**src/rtl/ex_muldiv_if.sv**
```systemverilog
// ex_muldiv_if: issue/readback bundle between the execute stage and the
// multiply/divide unit.
//   master (execute stage): drives op_valid, op, a, b, flush, rd_req;
//                           observes hi, lo, busy, done, stall
//   slave  (ex_muldiv)    : the reverse
interface ex_muldiv_if #(
   parameter int DATA_WIDTH = 32
);
   logic                  op_valid;
   logic [3:0]            op;
   logic [DATA_WIDTH-1:0] a;
   logic [DATA_WIDTH-1:0] b;
   logic                  flush;
   logic                  rd_req;
   logic [DATA_WIDTH-1:0] hi;
   logic [DATA_WIDTH-1:0] lo;
   logic                  busy;
   logic                  done;
   logic                  stall;

   modport master (
      output op_valid, op, a, b, flush, rd_req,
      input  hi, lo, busy, done, stall
   );

   modport slave (
      input  op_valid, op, a, b, flush, rd_req,
      output hi, lo, busy, done, stall
   );
endinterface

```
**src/rtl/ex_muldiv.sv**
```systemverilog
// ex_muldiv: iterative multiply/divide unit owning the HI/LO register pair.
//   clock   : rising-edge clock
//   reset   : synchronous, active-high
//   bus     : ex_muldiv_if.slave
//     op_valid/op/a/b : issue (MULT, MULTU, DIV, DIVU, MADD, MADDU, MSUB,
//                       MSUBU, MTHI, MTLO; other op codes do nothing)
//     flush           : abort an in-flight operation, drop a same-cycle issue
//     rd_req          : execute stage is reading HI/LO this cycle
//     hi/lo           : architectural HI/LO
//     busy/done/stall : in flight / one-cycle result pulse / hold issuer
//
// state | meaning
// ------+---------------------------------------------------------------
// IDLE  | waiting for an op; MTHI/MTLO complete here in one edge
// RUN   | DATA_WIDTH shift-add (mul) or restoring (div) iterations
// FIX   | sign correction, accumulate, HI/LO write, done pulse
module ex_muldiv #(
   parameter int DATA_WIDTH = 32
) (
   input logic        clock,
   input logic        reset,
   ex_muldiv_if.slave bus
);
   localparam int              W        = DATA_WIDTH;
   localparam logic [W-1:0]    CNT_LAST = W'(W - 1);
   localparam logic [W-1:0]    CNT_ONE  = W'(1);

   typedef enum logic [1:0] {
      S_IDLE = 2'd0,
      S_RUN  = 2'd1,
      S_FIX  = 2'd2
   } state_t;

   state_t         state_q, state_d;
   logic [W-1:0]   cnt_q, cnt_d;
   // mul: {partial product, remaining multiplier bits}
   // div: {partial remainder, dividend bits shifting out / quotient in}
   logic [2*W-1:0] work_q, work_d;
   logic [W-1:0]   opnd_q, opnd_d;    // multiplicand or divisor magnitude
   logic           is_div_q, is_div_d;
   logic           neg_res_q, neg_res_d;
   logic           neg_rem_q, neg_rem_d;
   logic           acc_add_q, acc_add_d;
   logic           acc_sub_q, acc_sub_d;
   logic [W-1:0]   hi_q, hi_d;
   logic [W-1:0]   lo_q, lo_d;
   logic           done_q, done_d;

   logic dec_mul, dec_div, dec_signed, dec_madd, dec_msub, dec_mthi, dec_mtlo;

   always_comb begin
      dec_mul    = 1'b0;
      dec_div    = 1'b0;
      dec_signed = 1'b0;
      dec_madd   = 1'b0;
      dec_msub   = 1'b0;
      dec_mthi   = 1'b0;
      dec_mtlo   = 1'b0;
      case (bus.op)
         4'd0: begin dec_mul = 1'b1; dec_signed = 1'b1; end
         4'd1: dec_mul = 1'b1;
         4'd2: begin dec_div = 1'b1; dec_signed = 1'b1; end
         4'd3: dec_div = 1'b1;
         4'd4: begin dec_mul = 1'b1; dec_signed = 1'b1; dec_madd = 1'b1; end
         4'd5: begin dec_mul = 1'b1; dec_madd = 1'b1; end
         4'd6: begin dec_mul = 1'b1; dec_signed = 1'b1; dec_msub = 1'b1; end
         4'd7: begin dec_mul = 1'b1; dec_msub = 1'b1; end
         4'd8: dec_mthi = 1'b1;
         4'd9: dec_mtlo = 1'b1;
         default: ;
      endcase
   end

   logic         a_neg, b_neg;
   logic [W-1:0] mag_a, mag_b;

   assign a_neg = dec_signed & bus.a[W-1];
   assign b_neg = dec_signed & bus.b[W-1];
   assign mag_a = a_neg ? -bus.a : bus.a;
   assign mag_b = b_neg ? -bus.b : bus.b;

   // One iteration of each algorithm, computed from the working register.
   logic [W:0]     mul_sum;
   logic [2*W-1:0] mul_next;
   logic [W:0]     div_trial;
   logic [2*W-1:0] div_next;

   assign mul_sum  = {1'b0, work_q[2*W-1:W]} +
                     {1'b0, (work_q[0] ? opnd_q : {W{1'b0}})};
   assign mul_next = {mul_sum, work_q[W-1:1]};
   // Remainder stays below the divisor, so the trial fits in W+1 bits; a
   // zero divisor always succeeds and yields all-ones quotient, rem = |a|.
   assign div_trial = {work_q[2*W-1:W], work_q[W-1]} - {1'b0, opnd_q};
   assign div_next  = div_trial[W] ? {work_q[2*W-2:0], 1'b0}
                                   : {div_trial[W-1:0], work_q[W-2:0], 1'b1};

   logic [2*W-1:0] hilo, mul_res, mul_fix;
   logic [W-1:0]   quot_fix, rem_fix;

   assign hilo     = {hi_q, lo_q};
   assign mul_res  = neg_res_q ? -work_q : work_q;
   assign mul_fix  = acc_add_q ? (hilo + mul_res) :
                     acc_sub_q ? (hilo - mul_res) : mul_res;
   assign quot_fix = neg_res_q ? -work_q[W-1:0]   : work_q[W-1:0];
   assign rem_fix  = neg_rem_q ? -work_q[2*W-1:W] : work_q[2*W-1:W];

   always_comb begin
      state_d   = state_q;
      cnt_d     = cnt_q;
      work_d    = work_q;
      opnd_d    = opnd_q;
      is_div_d  = is_div_q;
      neg_res_d = neg_res_q;
      neg_rem_d = neg_rem_q;
      acc_add_d = acc_add_q;
      acc_sub_d = acc_sub_q;
      hi_d      = hi_q;
      lo_d      = lo_q;
      done_d    = 1'b0;

      case (state_q)
         S_IDLE: begin
            if (bus.op_valid && !bus.flush) begin
               if (dec_mul || dec_div) begin
                  state_d   = S_RUN;
                  cnt_d     = '0;
                  is_div_d  = dec_div;
                  neg_res_d = a_neg ^ b_neg;
                  neg_rem_d = a_neg;
                  acc_add_d = dec_madd;
                  acc_sub_d = dec_msub;
                  if (dec_div) begin
                     work_d = {{W{1'b0}}, mag_a};
                     opnd_d = mag_b;
                  end else begin
                     work_d = {{W{1'b0}}, mag_b};
                     opnd_d = mag_a;
                  end
               end else if (dec_mthi) begin
                  hi_d = bus.a;
               end else if (dec_mtlo) begin
                  lo_d = bus.a;
               end
            end
         end

         S_RUN: begin
            if (bus.flush) begin
               state_d = S_IDLE;
            end else begin
               work_d = is_div_q ? div_next : mul_next;
               cnt_d  = cnt_q + CNT_ONE;
               if (cnt_q == CNT_LAST) begin
                  state_d = S_FIX;
               end
            end
         end

         S_FIX: begin
            state_d = S_IDLE;
            if (!bus.flush) begin
               done_d = 1'b1;
               if (is_div_q) begin
                  hi_d = rem_fix;
                  lo_d = quot_fix;
               end else begin
                  hi_d = mul_fix[2*W-1:W];
                  lo_d = mul_fix[W-1:0];
               end
            end
         end

         default: state_d = S_IDLE;
      endcase
   end

   always_ff @(posedge clock) begin
      if (reset) begin
         state_q   <= S_IDLE;
         cnt_q     <= '0;
         work_q    <= '0;
         opnd_q    <= '0;
         is_div_q  <= 1'b0;
         neg_res_q <= 1'b0;
         neg_rem_q <= 1'b0;
         acc_add_q <= 1'b0;
         acc_sub_q <= 1'b0;
         hi_q      <= '0;
         lo_q      <= '0;
         done_q    <= 1'b0;
      end else begin
         state_q   <= state_d;
         cnt_q     <= cnt_d;
         work_q    <= work_d;
         opnd_q    <= opnd_d;
         is_div_q  <= is_div_d;
         neg_res_q <= neg_res_d;
         neg_rem_q <= neg_rem_d;
         acc_add_q <= acc_add_d;
         acc_sub_q <= acc_sub_d;
         hi_q      <= hi_d;
         lo_q      <= lo_d;
         done_q    <= done_d;
      end
   end

   assign bus.hi    = hi_q;
   assign bus.lo    = lo_q;
   assign bus.busy  = (state_q != S_IDLE);
   assign bus.done  = done_q;
   assign bus.stall = bus.busy & (bus.op_valid | bus.rd_req);
endmodule

```
**src/flat_wrapper.sv**
```systemverilog
// flat-port wrapper written by rule: the top's interface ports become plain ports
module ex_muldiv_flat 
#(
   parameter int DATA_WIDTH = 32
)
  (clock, reset, bus_op_valid, bus_op, bus_a, bus_b, bus_flush, bus_rd_req, bus_hi, bus_lo, bus_busy, bus_done, bus_stall);
  ex_muldiv_if #(.DATA_WIDTH(DATA_WIDTH)) bus_i ();
  input logic clock;
  input logic reset;
  input wire logic [$bits(bus_i.op_valid)-1:0] bus_op_valid;
  input wire logic [$bits(bus_i.op)-1:0] bus_op;
  input wire logic [$bits(bus_i.a)-1:0] bus_a;
  input wire logic [$bits(bus_i.b)-1:0] bus_b;
  input wire logic [$bits(bus_i.flush)-1:0] bus_flush;
  input wire logic [$bits(bus_i.rd_req)-1:0] bus_rd_req;
  output wire logic [$bits(bus_i.hi)-1:0] bus_hi;
  output wire logic [$bits(bus_i.lo)-1:0] bus_lo;
  output wire logic [$bits(bus_i.busy)-1:0] bus_busy;
  output wire logic [$bits(bus_i.done)-1:0] bus_done;
  output wire logic [$bits(bus_i.stall)-1:0] bus_stall;
  assign bus_i.op_valid = bus_op_valid;
  assign bus_i.op = bus_op;
  assign bus_i.a = bus_a;
  assign bus_i.b = bus_b;
  assign bus_i.flush = bus_flush;
  assign bus_i.rd_req = bus_rd_req;
  assign bus_hi = bus_i.hi;
  assign bus_lo = bus_i.lo;
  assign bus_busy = bus_i.busy;
  assign bus_done = bus_i.done;
  assign bus_stall = bus_i.stall;
  ex_muldiv #(.DATA_WIDTH(DATA_WIDTH)) u_core (.clock(clock), .reset(reset), .bus(bus_i));
endmodule
```
**config.mk**
```make
export PLATFORM = asap7
export DESIGN_NAME = ex_muldiv_flat
export DESIGN_NICKNAME = d
export VERILOG_FILES = /design/src/rtl/ex_muldiv_if.sv /design/src/rtl/ex_muldiv.sv /design/src/flat_wrapper.sv
export SDC_FILE = /design/constraint.sdc
export NUM_CORES = 1
export LEC_CHECK = 0
export ABC_AREA = 0
export BUFFER_PORTS_ARGS = -buffer_cell BUFx3_ASAP7_75t_R
export CAP_MARGIN = 20
export CORE_ASPECT_RATIO = 0.75
export CORE_MARGIN = 1
export CORE_UTILIZATION = 40
export CORNER = WC
export DETAILED_ROUTE_END_ITERATION = 16
export PLACE_DENSITY = 0.65
export SKIP_LAST_GASP = 1
export SLEW_MARGIN = 20
export SYNTH_ARGS = -nofsm -noshare
export SYNTH_HDL_FRONTEND = slang
export SYNTH_SLANG_ARGS = --single-unit
```
**constraint.sdc**
```tcl
# times in ps, capacitances in fF
create_clock -name clock -period 1320 [get_ports clock]
set_input_delay 66 -clock clock [delete_from_list [all_inputs] [get_ports clock]]
set_output_delay 66 -clock clock [all_outputs]
set_load 0.5 [all_outputs]
```
Word-level counts from Yosys, hierarchy flattened
Index checks and enable logic that the tools add are counted.

Add/sub/neg operators: 10. Equal/unequal tests: 21. Muxes and demuxes: 46. Bitwise operators: 6. Reductions and logical operators: 19.

Operators with widths (count): two-way mux 32 bit (21); two-way mux 64 bit (8); case mux 32 bit (2 select lines) (3); negator 32 bit (4); case mux 64 bit (2 select lines) (1); adder 64 bit (1); negator 64 bit (1); subtractor 64 bit (1); adder 32 x 32 -> 33 bit (1); subtractor 33 x 32 -> 33 bit (1); adder 32 x 1 -> 32 bit, second input constant (1); equality test 32 x 5 -> 1 bit, second input constant (1); equality test 4 x 3 -> 1 bit, second input constant (4); equality test 4 x 2 -> 1 bit, second input constant (2); equality test 4 bit, second input constant (2); two-way mux 1 bit (8); two-way mux 2 bit (4); != test 2 x 1 -> 1 bit, second input constant (4); != test 2 bit, second input constant (4); OR reduction 2 bit (4); AND reduction 3 bit (2); AND reduction 6 bit (1); nonzero test 2 bit (3); OR reduction 6 bit (1); 17 further kinds (19).

Bits in registers: 200. Input port bits: 73. Logic and storage cells: 114.

Depth between registers and ports, before layout
Gate-level depths: netlist of run 1.

Depth in word-level cells: 9. Depth in mapped cells: 26. Depth with buffers taken out: 19.

Least setup slack after synthesis of run 1
OpenSTA, ideal clock, no wires.

Kind: register to register. From: register u_core.work_q[0]. To: register u_core.hi_q[16], in the netlist u_core.bus.hi[16]. Library setup time: 8.5 ps. Arrival time: 1232.4 ps. Data required time: 1311.5 ps. Slack: 79.1 ps. Cell stages (with the launch flop): 26. Path through: DFFHQNx1 > BUFx2 > BUFx2 > BUFx2 > BUFx2 > BUFx2 > BUFx2 > BUFx2 > NOR2x1 > FAx1 > NOR2x1 > AO221x1 > AO31x2 > AO22x1 > NAND3x1 > OA21x2 > OA21x2 > OA21x2 > OA21x2 > OAI21x1 > AO221x1 > XOR2x2 > AO221x1 > AO221x1 > OA211x2 > BUFx2.

Longest elaborated chain between the ends: 8.

RTL lines: from (decl) (RTL line ex_muldiv.sv:38) `logic [2*W-1:0] work_q, work_d;`; from (signal assigned) (RTL line ex_muldiv.sv:194) `work_q <= work_d;`; negator 64 bit (RTL line ex_muldiv.sv:101) `assign mul_res = neg_res_q ? -work_q : work_q;`; two-way mux 64 bit (*) (RTL line ex_muldiv.sv:101); subtractor 64 bit (RTL line ex_muldiv.sv:103) `acc_sub_q ? (hilo - mul_res) : mul_res;`; two-way mux 64 bit (RTL line ex_muldiv.sv:103); two-way mux 64 bit (*) (RTL line ex_muldiv.sv:102) `assign mul_fix = acc_add_q ? (hilo + mul_res) :`; two-way mux 32 bit (*) (RTL line ex_muldiv.sv:163) `if (is_div_q) begin`; two-way mux 32 bit (*) (RTL line ex_muldiv.sv:161) `if (!bus.flush) begin`; case mux 32 bit (2 select lines) (*) (RTL line ex_muldiv.sv:121) `case (state_q)`; to (signal assigned) (RTL line ex_muldiv.sv:201) `hi_q <= hi_d;`; to (decl) (RTL line ex_muldiv.sv:45) `logic [W-1:0] hi_q, hi_d;`.

Every way passes the cells marked *; elsewhere a longest branch is shown, timed or not. The select of a mux whose other input is x is not followed. A chain may end at the register's enable or synchronous reset.

Worst setup path in the final report of run 1
From: register u_core.work_q[1]. To: register u_core.hi_q[22], in the netlist u_core.bus.hi[22].

The elaborated chain is that of the path after synthesis.

==> results of run 1 <==
cells by family after synthesis:
group                    Yosys count
AND/OR/NAND/NOR                 1511
AO/OA/AOI/OAI                   1268
flip-flops                       200
adder cells (fa/ha/maj)          116
XOR/XNOR                         480
buffers and inverters            593
power by group:
| part | internal [mW] | switching [mW] |
|---|---|---|
| clock network | 0.0798 | 0.0837 |
| logic | 0.133 | 0.133 |
| registers | 0.146 | 0.00896 |
| total | 0.359 | 0.225 |
repair_timing:
| item | CTS | global route |
|---|---|---|
| setup endpoints to repair | 0 | 0 |
| hold buffers | 15 | 0 |
| endpoints found under the hold margin | 14 | 0 |
| resized for setup | 0 | 0 |
layer usage:
metal	track usage, %	share of wire (%)	vias to the layer above
M7	0	0	-
M6	0	0.018	2
M5	2.142	2.1	12
M4	7.583	19	335
M3	24.66	42	4382
M2	35.01	37	23320
M1	-	-	14670
sequential cells by signal, summed over array words and instances, names as in the netlist:
name / cells
u_core.acc_add_q: 1
u_core.bus.lo: 32
u_core.neg_rem_q: 1
u_core.opnd_q: 32
u_core.neg_res_q: 1
u_core.bus.done: 1
u_core.acc_sub_q: 1
u_core.bus.hi: 32
u_core.state_q: 2
u_core.work_q: 64
u_core.is_div_q: 1
u_core.cnt_q: 32
worst paths after layout:
check	startpoint	to	cells after the start
setup / recovery	u_core.work_q[1]$_SDFFE_PP0P_	u_core.bus.hi[22]$_SDFFE_PP0P_	17
hold / removal	bus_b[27]	u_core.opnd_q[27]$_SDFFE_PP0P_	4
setup reg to reg	u_core.work_q[1]$_SDFFE_PP0P_	u_core.bus.hi[22]$_SDFFE_PP0P_	17
hold reg to reg	u_core.cnt_q[2]$_SDFFE_PP0P_	u_core.cnt_q[2]$_SDFFE_PP0P_	2
stage by stage:
stage / util (%) / cell area [um^2] / std cells / worst slack, ps / hold slack (ps)
after floorplan: - / 474.2 / 4168 / 79.14 / 93.07
after global placement: 40.23 / 474.2 / 4296 / 161.0 / 97.64
after detailed placement: 40.27 / 474.7 / 4300 / 147.8 / 97.81
after CTS: 41.27 / 486.5 / 4347 / 126.4 / 1.078
after global routing: 41.27 / 486.5 / 4347 / 90.92 / 5.394
final: 41.27 / 486.5 / 4347 / 106.5 / 14.06
Yosys cell counts (all sizes together), types with 54 or more instances:
cell / n
DFFHQN: 200
AND2: 307
OR4: 54
OAI21: 99
OA211: 141
AND3: 197
OA21: 280
OR3: 171
AOI21: 65
OR2: 131
BUF: 357
AO21: 354
MAJ: 112
XNOR2: 427
AO221: 75
INV: 236
NAND2: 269
AND4: 112
NOR2: 174
cell type report:
class,count,area [um^2]
inverters,236,10.45
flip-flops and latches,200,58.47
clock inverters,15,5.453
repair buffers,228,19.33
fillers,5835,692.3
clock buffers,17,5.307
well taps,276,8.048
multi-input cells,3375,379.5
worst register-to-register path, stage delays in order, from the launching register on:
cell and delay (ps):
DFFHQNx1 129, AND5x1 121, BUFx3 95, AND4x1 111, AND4x1 61, OR4x1 45, NOR2x1 51, OR4x1 73
OR4x1 78, AO21x1 44, AO21x1 38, AOI21x1 42, AO221x1 60, AO221x1 53, XNOR2x2 57, AO221x1 44
AO221x1 44, OA211x2 54
==> results.md, run 1 <==
- Hpwl dp: about 13000 um
- Gr ovfl total: 0
- Core footprint: around 0.0012 mm^2
- CTS max path bufs: 2
- Area delta synth->final: 2.595%
- Cts bufs inserted: 17
- Design Power: 591.9 uW
- PD cells: between 1000 and 1500 mW/mm^2
- Clk sinks: 200
- Element type at the critical path end: register
- Synth area leaders: XNOR2x2, DFFHQNx1, AO21x1
- Cells after synthesis: between 4000 and 5000
- Most frequent cells in the layout: XNOR2x2, AO21x1, AND2x2, OA21x2, NAND2x1
- DRT antenna net count: 0
- Worst-Margin Slew: ~270 ps
- RSZ-0062 raised after global routing: no
- WL M3: approximately 6800 um
- Die Wd: about 42 um
- Crit path max-delay cell type: DFFHQNx1
- WP buf/inv: 1
- First-pass GRT wire length: roughly 23000 um
- Nets@finish: approximately 4100
- Largest delay contributor family on the critical path: simple AND/OR/NAND/NOR gates
- Final setup fails: 0
- Warnings from Yosys: 1
- Pin count of the biggest net entering global routing: 81
- First-pass DRT Iterations: 4
- Drt total wl: around 16000 um
- # port buffers: roughly 140
- Via Count: 42720
- CP required: between 1000 and 1500 ps
- Post-Syn Nets: approximately 4200
- Commonest non-fill, non-tap cell in the layout: XNOR2x2
- Synth unique cells: 39
- Number of setup buffers added after CTS: 0
- Number of global-route vias before repair: around 34000
- Async S/R FF share, synth: 0%
- Max Cap Viol: 0
- Leading register cell type out of synthesis: DFFHQNx1
- F_max: approximately 820 MHz
- M2 Wirelength: ~6000 um
- Drc violations: 0
- Skew final: just under 20 ps
- Hold Fails Final Rpt: 0
- CP dominant cell by count: AO221x1
- Hold Path Class: primary input to register
- Setup Total Neg Slack: 0 ps
- Total GRT Usage: around 14%
- CTS tree: done
- Compound-cell area share of the yosys netlist: 31.17%
- IO Pins: 140
- Max FO, Critical Path: 26
- Vias/cell: 9.828
- Skew-Pair Late Insertion Delay: ~130 ps
- Post-synthesis adder-cell area fraction: between 3 and 4%
- Wire length on M4: 3116 um
- FF+latch count, synth: 200
- Simple-gate share of the synthesized area: 29.34%
- Root buf cell: BUFx8
- Worst path cell trace: AND5x1 > BUFx3 > AND4x1 > AND4x1 > OR4x1 > NOR2x1 > OR4x1 > OR4x1 > AO21x1 > AO21x1 > AOI21x1 > AO221x1 > AO221x1 > XNOR2x2 > AO221x1 > AO221x1 > OA211x2
- Outcome: finished, final reports clean
- Leading area contributor after synthesis: XNOR2x2
- Leakage: approximately 7400 nW
- Crit path largest cell delay: approximately 130 ps
- Post-synthesis sequential area ratio: between 10% and 20%
- Period utilization: about nine tenths
- Share of cells above drive strength 1: a little under half
- Synth Area per Inst: roughly 0.11 um^2
- Starting Density: 40.23%
- Critical setup path kind: register to register
- Antenna diodes: 0
- Mean routed wirelength per cell: between 3 and 4 um
- Row Count: 110
- XOR/XNOR Fraction of Synth Area: approximately 16%
- Top cell type's share of synthesized area: approximately 14%
- Max Slew Vio Count: 0
- Arrival @ worst endpoint: around 1300 ps
- Critical Path Start Type: register
- Die Y: approximately 32 um
- Number of H-tree levels: 4
- Relative slew slack: between 15 and 20%
- Die area: around 0.0013 mm^2
- Worst vdd ir: 1074 uV
- Combinational family with the most area after synthesis: compound AO/OA/AOI/OAI gates
- Initial detailed-routing violation count: roughly 1200
- Min cycle time layout: around 1200 ps
- CTS clk-pin slew, worst paths: approximately 28 ps
- Synthesized area: around 470 um^2
- R2r setup slk: between 100 and 150 ps
- RD Place Congestion: between 0.6 and 0.7
(Power assumes the default switching activity.)
==> inputs of run 2 (changes only) <==
Settings changed: CORE_MARGIN 1 to unset, RECOVER_POWER set to 50.
==> results.md, run 2 (same netlist as run 1, synthesis figures left out) <==
- Drc violations: 0 (unchanged)
- Crit path largest cell delay: 226 ps (was 129 ps)
- Relative slew slack: -142.5% (was 16.85%)
- Via Count: 42660 (was 42720)
- Hold Crit Start: bus_b[26] (was bus_b[27])
- # fillers: 5865 (was 5835)
- First-pass GRT wire length: 22510 um (unchanged)
- Hold Fails Final Rpt: 0 (unchanged)
- IO Pins: 140 (unchanged)
- Worst path cell trace: BUFx6f > BUFx2 > NOR3x1 > NOR2x1 > XNOR2x2 > OR4x1 > OR5x1 > OA221x2 > OA21x2 > XNOR2x2 > AO21x1 > NAND2x1 > OA211x2 > OR4x1 > AND3x1 (was AND5x1 > BUFx3 > AND4x1 > AND4x1 > OR4x1 > NOR2x1 > OR4x1 > OR4x1 > AO21x1 > AO21x1 > AOI21x1 > AO221x1 > AO221x1 > XNOR2x2 > AO221x1 > AO221x1 > OA211x2)
- Worst vdd ir: 1262 uV (was 1074 uV)
- First-pass DRT Iterations: 5 (was 4)
- Worst r2r dst: u_core.bus.hi[12]$_SDFFE_PP0P_ (was u_core.bus.hi[22]$_SDFFE_PP0P_)
- Switching part of the total: 38.08% (was 38.07%)
- Mean routed wirelength per cell: 3.748 um (was 3.747 um)
- Row Count: 110 (unchanged)
- Design area: 485.4 um^2 (was 486.5 um^2)
- Crit. path cell count: 15 (was 17)
- Die Wd: 41.76 um (unchanged)
- Number of setup buffers added after CTS: 0 (unchanged)
- Area delta synth->final: 2.352% (was 2.595%)
- RD Place Congestion: 0.6596 (unchanged)
- Antenna diodes: 0 (unchanged)
- Drt total wl: 16290 um (about the same)
- CTS max path bufs: 2 (unchanged)
- Cts bufs inserted: 17 (unchanged)
- # port buffers: 139 (unchanged)
- Initial detailed-routing violation count: 1203 (was 1247)
- Element type at the critical path end: register (unchanged)
- Final setup fails: 0 (unchanged)
- Max Slew Vio Count: 108 (was 0)
- Clk sinks: 200 (unchanged)
- Most flop-heavy register: u_core.work_q (unchanged)
- Outcome: finished, violations left (was finished, final reports clean)
- RSZ-0062 raised after global routing: no (unchanged)
- Skew-Pair Late Insertion Delay: 134 ps (was 135 ps)
- Switching power: 225.3 uW (about the same)
- Critical path capture point: u_core.bus.hi[12]$_SDFFE_PP0P_ (was u_core.bus.hi[22]$_SDFFE_PP0P_)
- Skew final: 18.96 ps (was 19.29 ps)
- Placed cell area: 474.7 um^2 (unchanged)
- Max FO, Critical Path: 68 (was 26)
- Setup Total Neg Slack: 0 ps (unchanged)
- Largest delay contributor family on the critical path: simple AND/OR/NAND/NOR gates (unchanged)
- Reg2Reg Launch Point: u_core.neg_res_q$_SDFFE_PP0P_ (was u_core.work_q[1]$_SDFFE_PP0P_)
- Register-to-Register Path Depth: 15 (was 17)
- Die Y: 31.82 um (unchanged)
- Violated checks: max-capacitance violations, max-slew violations
- Arrival @ worst endpoint: 1386 ps (was 1330 ps)
- Hold Path Class: primary input to register (unchanged)
- Core footprint: 0.001179 mm^2 (unchanged)
- F_max: 787.6 MHz (was 824.0 MHz)
- Starting Density: 40.23% (unchanged)
- Int Power: 359.0 uW (was 359.1 uW)
- Clock Power Share: 27.6% (about the same)
- Max Cap Viol: 1 (was 0)
- WP buf/inv: 2 (was 1)
- DRT antenna net count: 0 (unchanged)
- Pin count of the biggest net entering global routing: 81 (unchanged)
- Commonest non-fill, non-tap cell in the layout: XNOR2x2 (unchanged)
- Worst Setup SP: u_core.neg_res_q$_SDFFE_PP0P_ (was u_core.work_q[1]$_SDFFE_PP0P_)
- R2r setup slk: 50 ps (was 106 ps)
- Reg power frac: 26.3% (about the same)
- Period utilization: 96.19% (was 91.94%)
- Most frequent cells in the layout: XNOR2x2, AO21x1, AND2x2, OA21x2, NAND2x1 (unchanged)
- Combinational Power Share: 46.0% (about the same)
- Crit path max-delay cell type: DFFHQNx1 (unchanged)
- Worst-Margin Slew: 775.9 ps (was 266.1 ps)
- Hpwl dp: 12660 um (unchanged)
- Number of H-tree levels: 4 (unchanged)
- Root buf cell: BUFx8 (unchanged)
- Share of cells above drive strength 1: 44.90% (was 45.00%)
- Min cycle time layout: 1270 ps (was 1214 ps)
- Largest register FFs: 64 (unchanged)
- Number of global-route vias before repair: 34050 (unchanged)
- CTS clk-pin slew, worst paths: 28 ps (about the same)
- Leakage: 7344 nW (was 7423 nW)
- Die area: 0.001329 mm^2 (unchanged)
- Vias/cell: 9.813 (was 9.828)
- Nets@finish: 4135 (unchanged)
- Gr ovfl total: 0 (unchanged)
- Critical setup path kind: register to register (unchanged)
- CP required: 1436 ps (was 1437 ps)
- PD cells: 1219 mW/mm^2 (was 1217 mW/mm^2)
- CTS tree: done (unchanged)
- Critical Path Start Type: register (unchanged)
- Total GRT Usage: 14.12% (unchanged)
-- run 2: layer usage --
layer	track usage (%)	up-vias	wire length [um]
M7	0	-	0
M1	-	14670	-
M3	24.66	4347	6830
M5	2.142	18	349
M2	35.01	23260	5989
M4	7.583	356	3112
M6	0	0	12
-- run 2: repair_timing --
| item | 4_1_cts | 5_1_grt |
|---|---|---|
| endpoints found under the hold margin | 14 | 0 |
| gates resized for setup | 0 | 0 |
| hold buffers | 15 | 0 |
-- run 2: how the worst min path moves through the flow --
stage	to	slack, ps	depth (start not counted)
floorplan	u_core.opnd_q[5]$_SDFFE_PP0P_	93	2
global placement	u_core.cnt_q[2]$_SDFFE_PP0P_	98	2
detailed placement	u_core.cnt_q[2]$_SDFFE_PP0P_	98	2
CTS	u_core.opnd_q[27]$_SDFFE_PP0P_	1	4
global route	u_core.opnd_q[26]$_SDFFE_PP0P_	5	4
finish	u_core.opnd_q[26]$_SDFFE_PP0P_	15	4
-- run 2: metrics by stage --
step	power, mW	instances	utilization (%)	setup WS (ps)	hold slack (ps)
global placement	0.4253	4296	40.23	161.0	97.64
CTS	0.5865	4347	41.27	126.4	1.078
global route	0.6032	4347	41.18	60.07	5.394
finish	0.5916	4347	41.18	50.34	15.12
floorplan	0.3883	4168	-	79.14	93.07
detailed placement	0.4260	4300	40.27	147.8	97.81
-- run 2: power groups by stage --
stage          registers, mW  logic (mW)  clock network [mW]
2_1_floorplan          0.154       0.234                   0
4_1_cts                0.156       0.267               0.164
6_report               0.156       0.272               0.163
3_3_place_gp           0.160       0.265                   0
3_5_place_dp           0.161       0.265                   0
5_1_grt                0.156       0.278               0.169
-- run 2: area by class of cell --
cell class	count	area, um^2	share of cell area [%]
Clock buffer	17	5.307	1.093
Clock inverter	15	5.453	1.123
Inverter	236	10.41	2.145
Multi-Input combinational cell	3375	379.5	78.18
Sequential cell	200	58.39	12.03
Tap cell	276	8.048	1.658
Timing Repair Buffer	228	18.30	3.770
-- run 2: worst register-to-register path, stage by stage, from the launching register on --
cell      delay [ps]
DFFHQNx1         226
BUFx6f           126
BUFx2            182
NOR3x1            66
NOR2x1            55
XNOR2x2           91
OR4x1             92
OR5x1             89
OA221x2           55
OA21x2            38
XNOR2x2           49
AO21x1            30
NAND2x1           13
OA211x2           57
OR4x1             60
AND3x1            27
==> inputs of run 3 (changes only) <==
Settings changed: BUFFER_PORTS_ARGS -buffer_cell BUFx3_ASAP7_75t_R to -buffer_cell BUFx4_ASAP7_75t_R.
==> results.md, run 3 (same netlist as run 1, synthesis figures left out) <==
- RD Place Congestion: 0.6705 (was 0.6596)
- RSZ-0062 raised after global routing: no (unchanged)
- Number of global-route vias before repair: 34280 (was 34050)
- Nets@finish: 4137 (was 4135)
- Root buf cell: BUFx8 (unchanged)
- Clk sinks: 200 (unchanged)
- Skew-Pair Late Insertion Delay: 138 ps (was 134 ps)
- Critical Path Start Type: register (unchanged)
- PD cells: 1198 mW/mm^2 (was 1219 mW/mm^2)
- Vias/cell: 9.792 (was 9.813)
- Critical setup path kind: register to register (unchanged)
- Clock Power Share: 26.3% (was 27.6%)
- Commonest non-fill, non-tap cell in the layout: XNOR2x2 (unchanged)
- Share of cells above drive strength 1: 44.98% (was 44.90%)
- Drt total wl: 16300 um (was 16290 um)
- CP required: 1434 ps (was 1436 ps)
- Outcome: finished, violations left (unchanged)
- Worst-Margin Slew: 511.3 ps (was 775.9 ps)
- Non-filler cells in the finished layout: 4349 (was 4347)
- Largest register FFs: 64 (unchanged)
- Hold Fails Final Rpt: 0 (unchanged)
- Worst vdd ir: 1010 uV (was 1262 uV)
- Setup Total Neg Slack: 0 ps (unchanged)
- CTS tree: done (unchanged)
- Most frequent cells in the layout: XNOR2x2, AO21x1, AND2x2, OA21x2, NAND2x1 (unchanged)
- CP dominant cell by count: AO21x1
- # port buffers: 139 (unchanged)
- Hpwl dp: 12740 um (was 12660 um)
- Relative slew slack: -59.79% (was -142.5%)
- Most flop-heavy register: u_core.work_q (unchanged)
- CTS max path bufs: 2 (unchanged)
- Crit path max-delay cell type: AND3x1 (was DFFHQNx1)
- Reg power frac: 26.6% (was 26.3%)
- Row Count: 110 (unchanged)
- Skew final: 23.57 ps (was 18.96 ps)
- Leakage: 7495 nW (was 7344 nW)
- Die Wd: 41.76 um (unchanged)
- WP buf/inv: 2 (unchanged)
- Mean routed wirelength per cell: 3.749 um (was 3.748 um)
- Starting Density: 40.23% (unchanged)
- F_max: 824.0 MHz (was 787.6 MHz)
- CTS clk-pin slew, worst paths: 25 ps (was 28 ps)
- IO Pins: 140 (unchanged)
- Largest delay contributor family on the critical path: compound AO/OA/AOI/OAI gates (was simple AND/OR/NAND/NOR gates)
- Pin count of the biggest net entering global routing: 65 (was 81)
- Crit path largest cell delay: 128 ps (was 226 ps)
- Placed insts: 4309 (was 4300)
- Max Cap Viol: 0 (was 1)
- Arrival @ worst endpoint: 1328 ps (was 1386 ps)
- Drc violations: 0 (unchanged)
- Worst path cell trace: AND5x1 > BUFx2 > AND3x1 > BUFx2 > AO21x1 > XOR2x2 > XNOR2x2 > OR4x1 > OR2x2 > AO21x1 > AO21x1 > NAND2x1 > AO221x1 > AO21x1 > XNOR2x2 > AO221x1 > AO221x1 > OA211x2 (was BUFx6f > BUFx2 > NOR3x1 > NOR2x1 > XNOR2x2 > OR4x1 > OR5x1 > OA221x2 > OA21x2 > XNOR2x2 > AO21x1 > NAND2x1 > OA211x2 > OR4x1 > AND3x1)
- Element type at the critical path end: register (unchanged)
- Cts bufs inserted: 17 (unchanged)
- First-pass DRT Iterations: 5 (unchanged)
- Gr ovfl total: 0 (unchanged)
- Initial detailed-routing violation count: 1335 (was 1203)
- Max Slew Vio Count: 32 (was 108)
- Period utilization: 91.94% (was 96.19%)
- Number of H-tree levels: 4 (unchanged)
- Total GRT Usage: 14.14% (was 14.12%)
- Via Count: 42590 (was 42660)
- Switching power: 218.2 uW (was 225.3 uW)
- First-pass GRT wire length: 22560 um (was 22510 um)
- Max FO, Critical Path: 14 (was 68)
- Hold Path Class: primary input to register (unchanged)
- Violated checks: max-slew violations (was max-capacitance violations, max-slew violations)
- Switching part of the total: 37.37% (was 38.08%)
- Design Power: 583.9 uW (was 591.6 uW)
- Final setup fails: 0 (unchanged)
- Combinational Power Share: 47.1% (was 46.0%)
- Min cycle time layout: 1214 ps (was 1270 ps)
- Int Power: 358.2 uW (was 359.0 uW)
- Die Y: 31.82 um (unchanged)
- DRT antenna net count: 0 (unchanged)
- Antenna diodes: 0 (unchanged)
- Die area: 0.001329 mm^2 (unchanged)
- Area delta synth->final: 2.810% (was 2.352%)
- Core footprint: 0.001179 mm^2 (unchanged)
run 3: layout make-up:
type,count,area (um^2)
inverter,236,10.41
multi-input combinational,3375,379.5
fill,5915,691.2
clock buffer,18,5.424
timing repair buffer,230,21.65
tap,276,8.048
sequential,200,58.44
clock inverter,14,4.112
run 3: what timing repair did:
action                    CTS  global route
resized for setup           0             0
hold endpoints to repair    8             0
setup buffers               0             0
hold buffers                6             0
run 3: layer usage:
| layer | vias up | share of wire (%) | wire length [um] | track usage [%] |
|---|---|---|---|---|
| M7 | - | 0 | 0 | 0 |
| M6 | 0 | 0.080 | 13 | 0.09228 |
| M5 | 11 | 2.2 | 359 | 2.329 |
| M4 | 328 | 19 | 3120 | 7.705 |
| M3 | 4415 | 41 | 6754 | 24.39 |
| M2 | 23150 | 37 | 6056 | 35.10 |
| M1 | 14680 | - | - | - |
run 3: worst paths after layout:
kind              slack [ps]                             end                     startpoint  depth (start not counted)
setup / recovery         106  u_core.bus.hi[16]$_SDFFE_PP0P_  u_core.work_q[0]$_SDFFE_PP0P_                         18
hold / removal            12  u_core.work_q[28]$_SDFFE_PP0P_                      bus_b[28]                          4
setup reg to reg         106  u_core.bus.hi[16]$_SDFFE_PP0P_  u_core.work_q[0]$_SDFFE_PP0P_                         18
hold reg to reg           98    u_core.cnt_q[2]$_SDFFE_PP0P_   u_core.cnt_q[2]$_SDFFE_PP0P_                          2
run 3: per-stage QoR:
stage	setup WS (ps)	hold slack (ps)	utilization (%)	area (um^2)
3_3_place_gp	168.8	97.48	40.47	477.0
5_1_grt	97.26	2.458	41.36	487.6
2_1_floorplan	79.14	93.07	-	474.2
4_1_cts	140.7	2.498	41.33	487.2
3_5_place_dp	160.0	97.09	40.49	477.3
6_report	106.5	12.43	41.36	487.6
run 3: power groups by stage:
stage,logic [mW],clock network (mW),registers (mW)
floorplan,0.234,0,0.154
global placement,0.268,0,0.160
detailed placement,0.268,0,0.160
CTS,0.269,0.154,0.155
global route,0.281,0.160,0.155
finish,0.275,0.154,0.155
run 3: worst min-delay path, delay by kind of cell:
kind	cells	cell delay, ps
AOI/OAI and AO/OA	1	29
buffers and inverters	1	29
and+or+nand+nor	1	11
xor gates and xnor gates	1	33
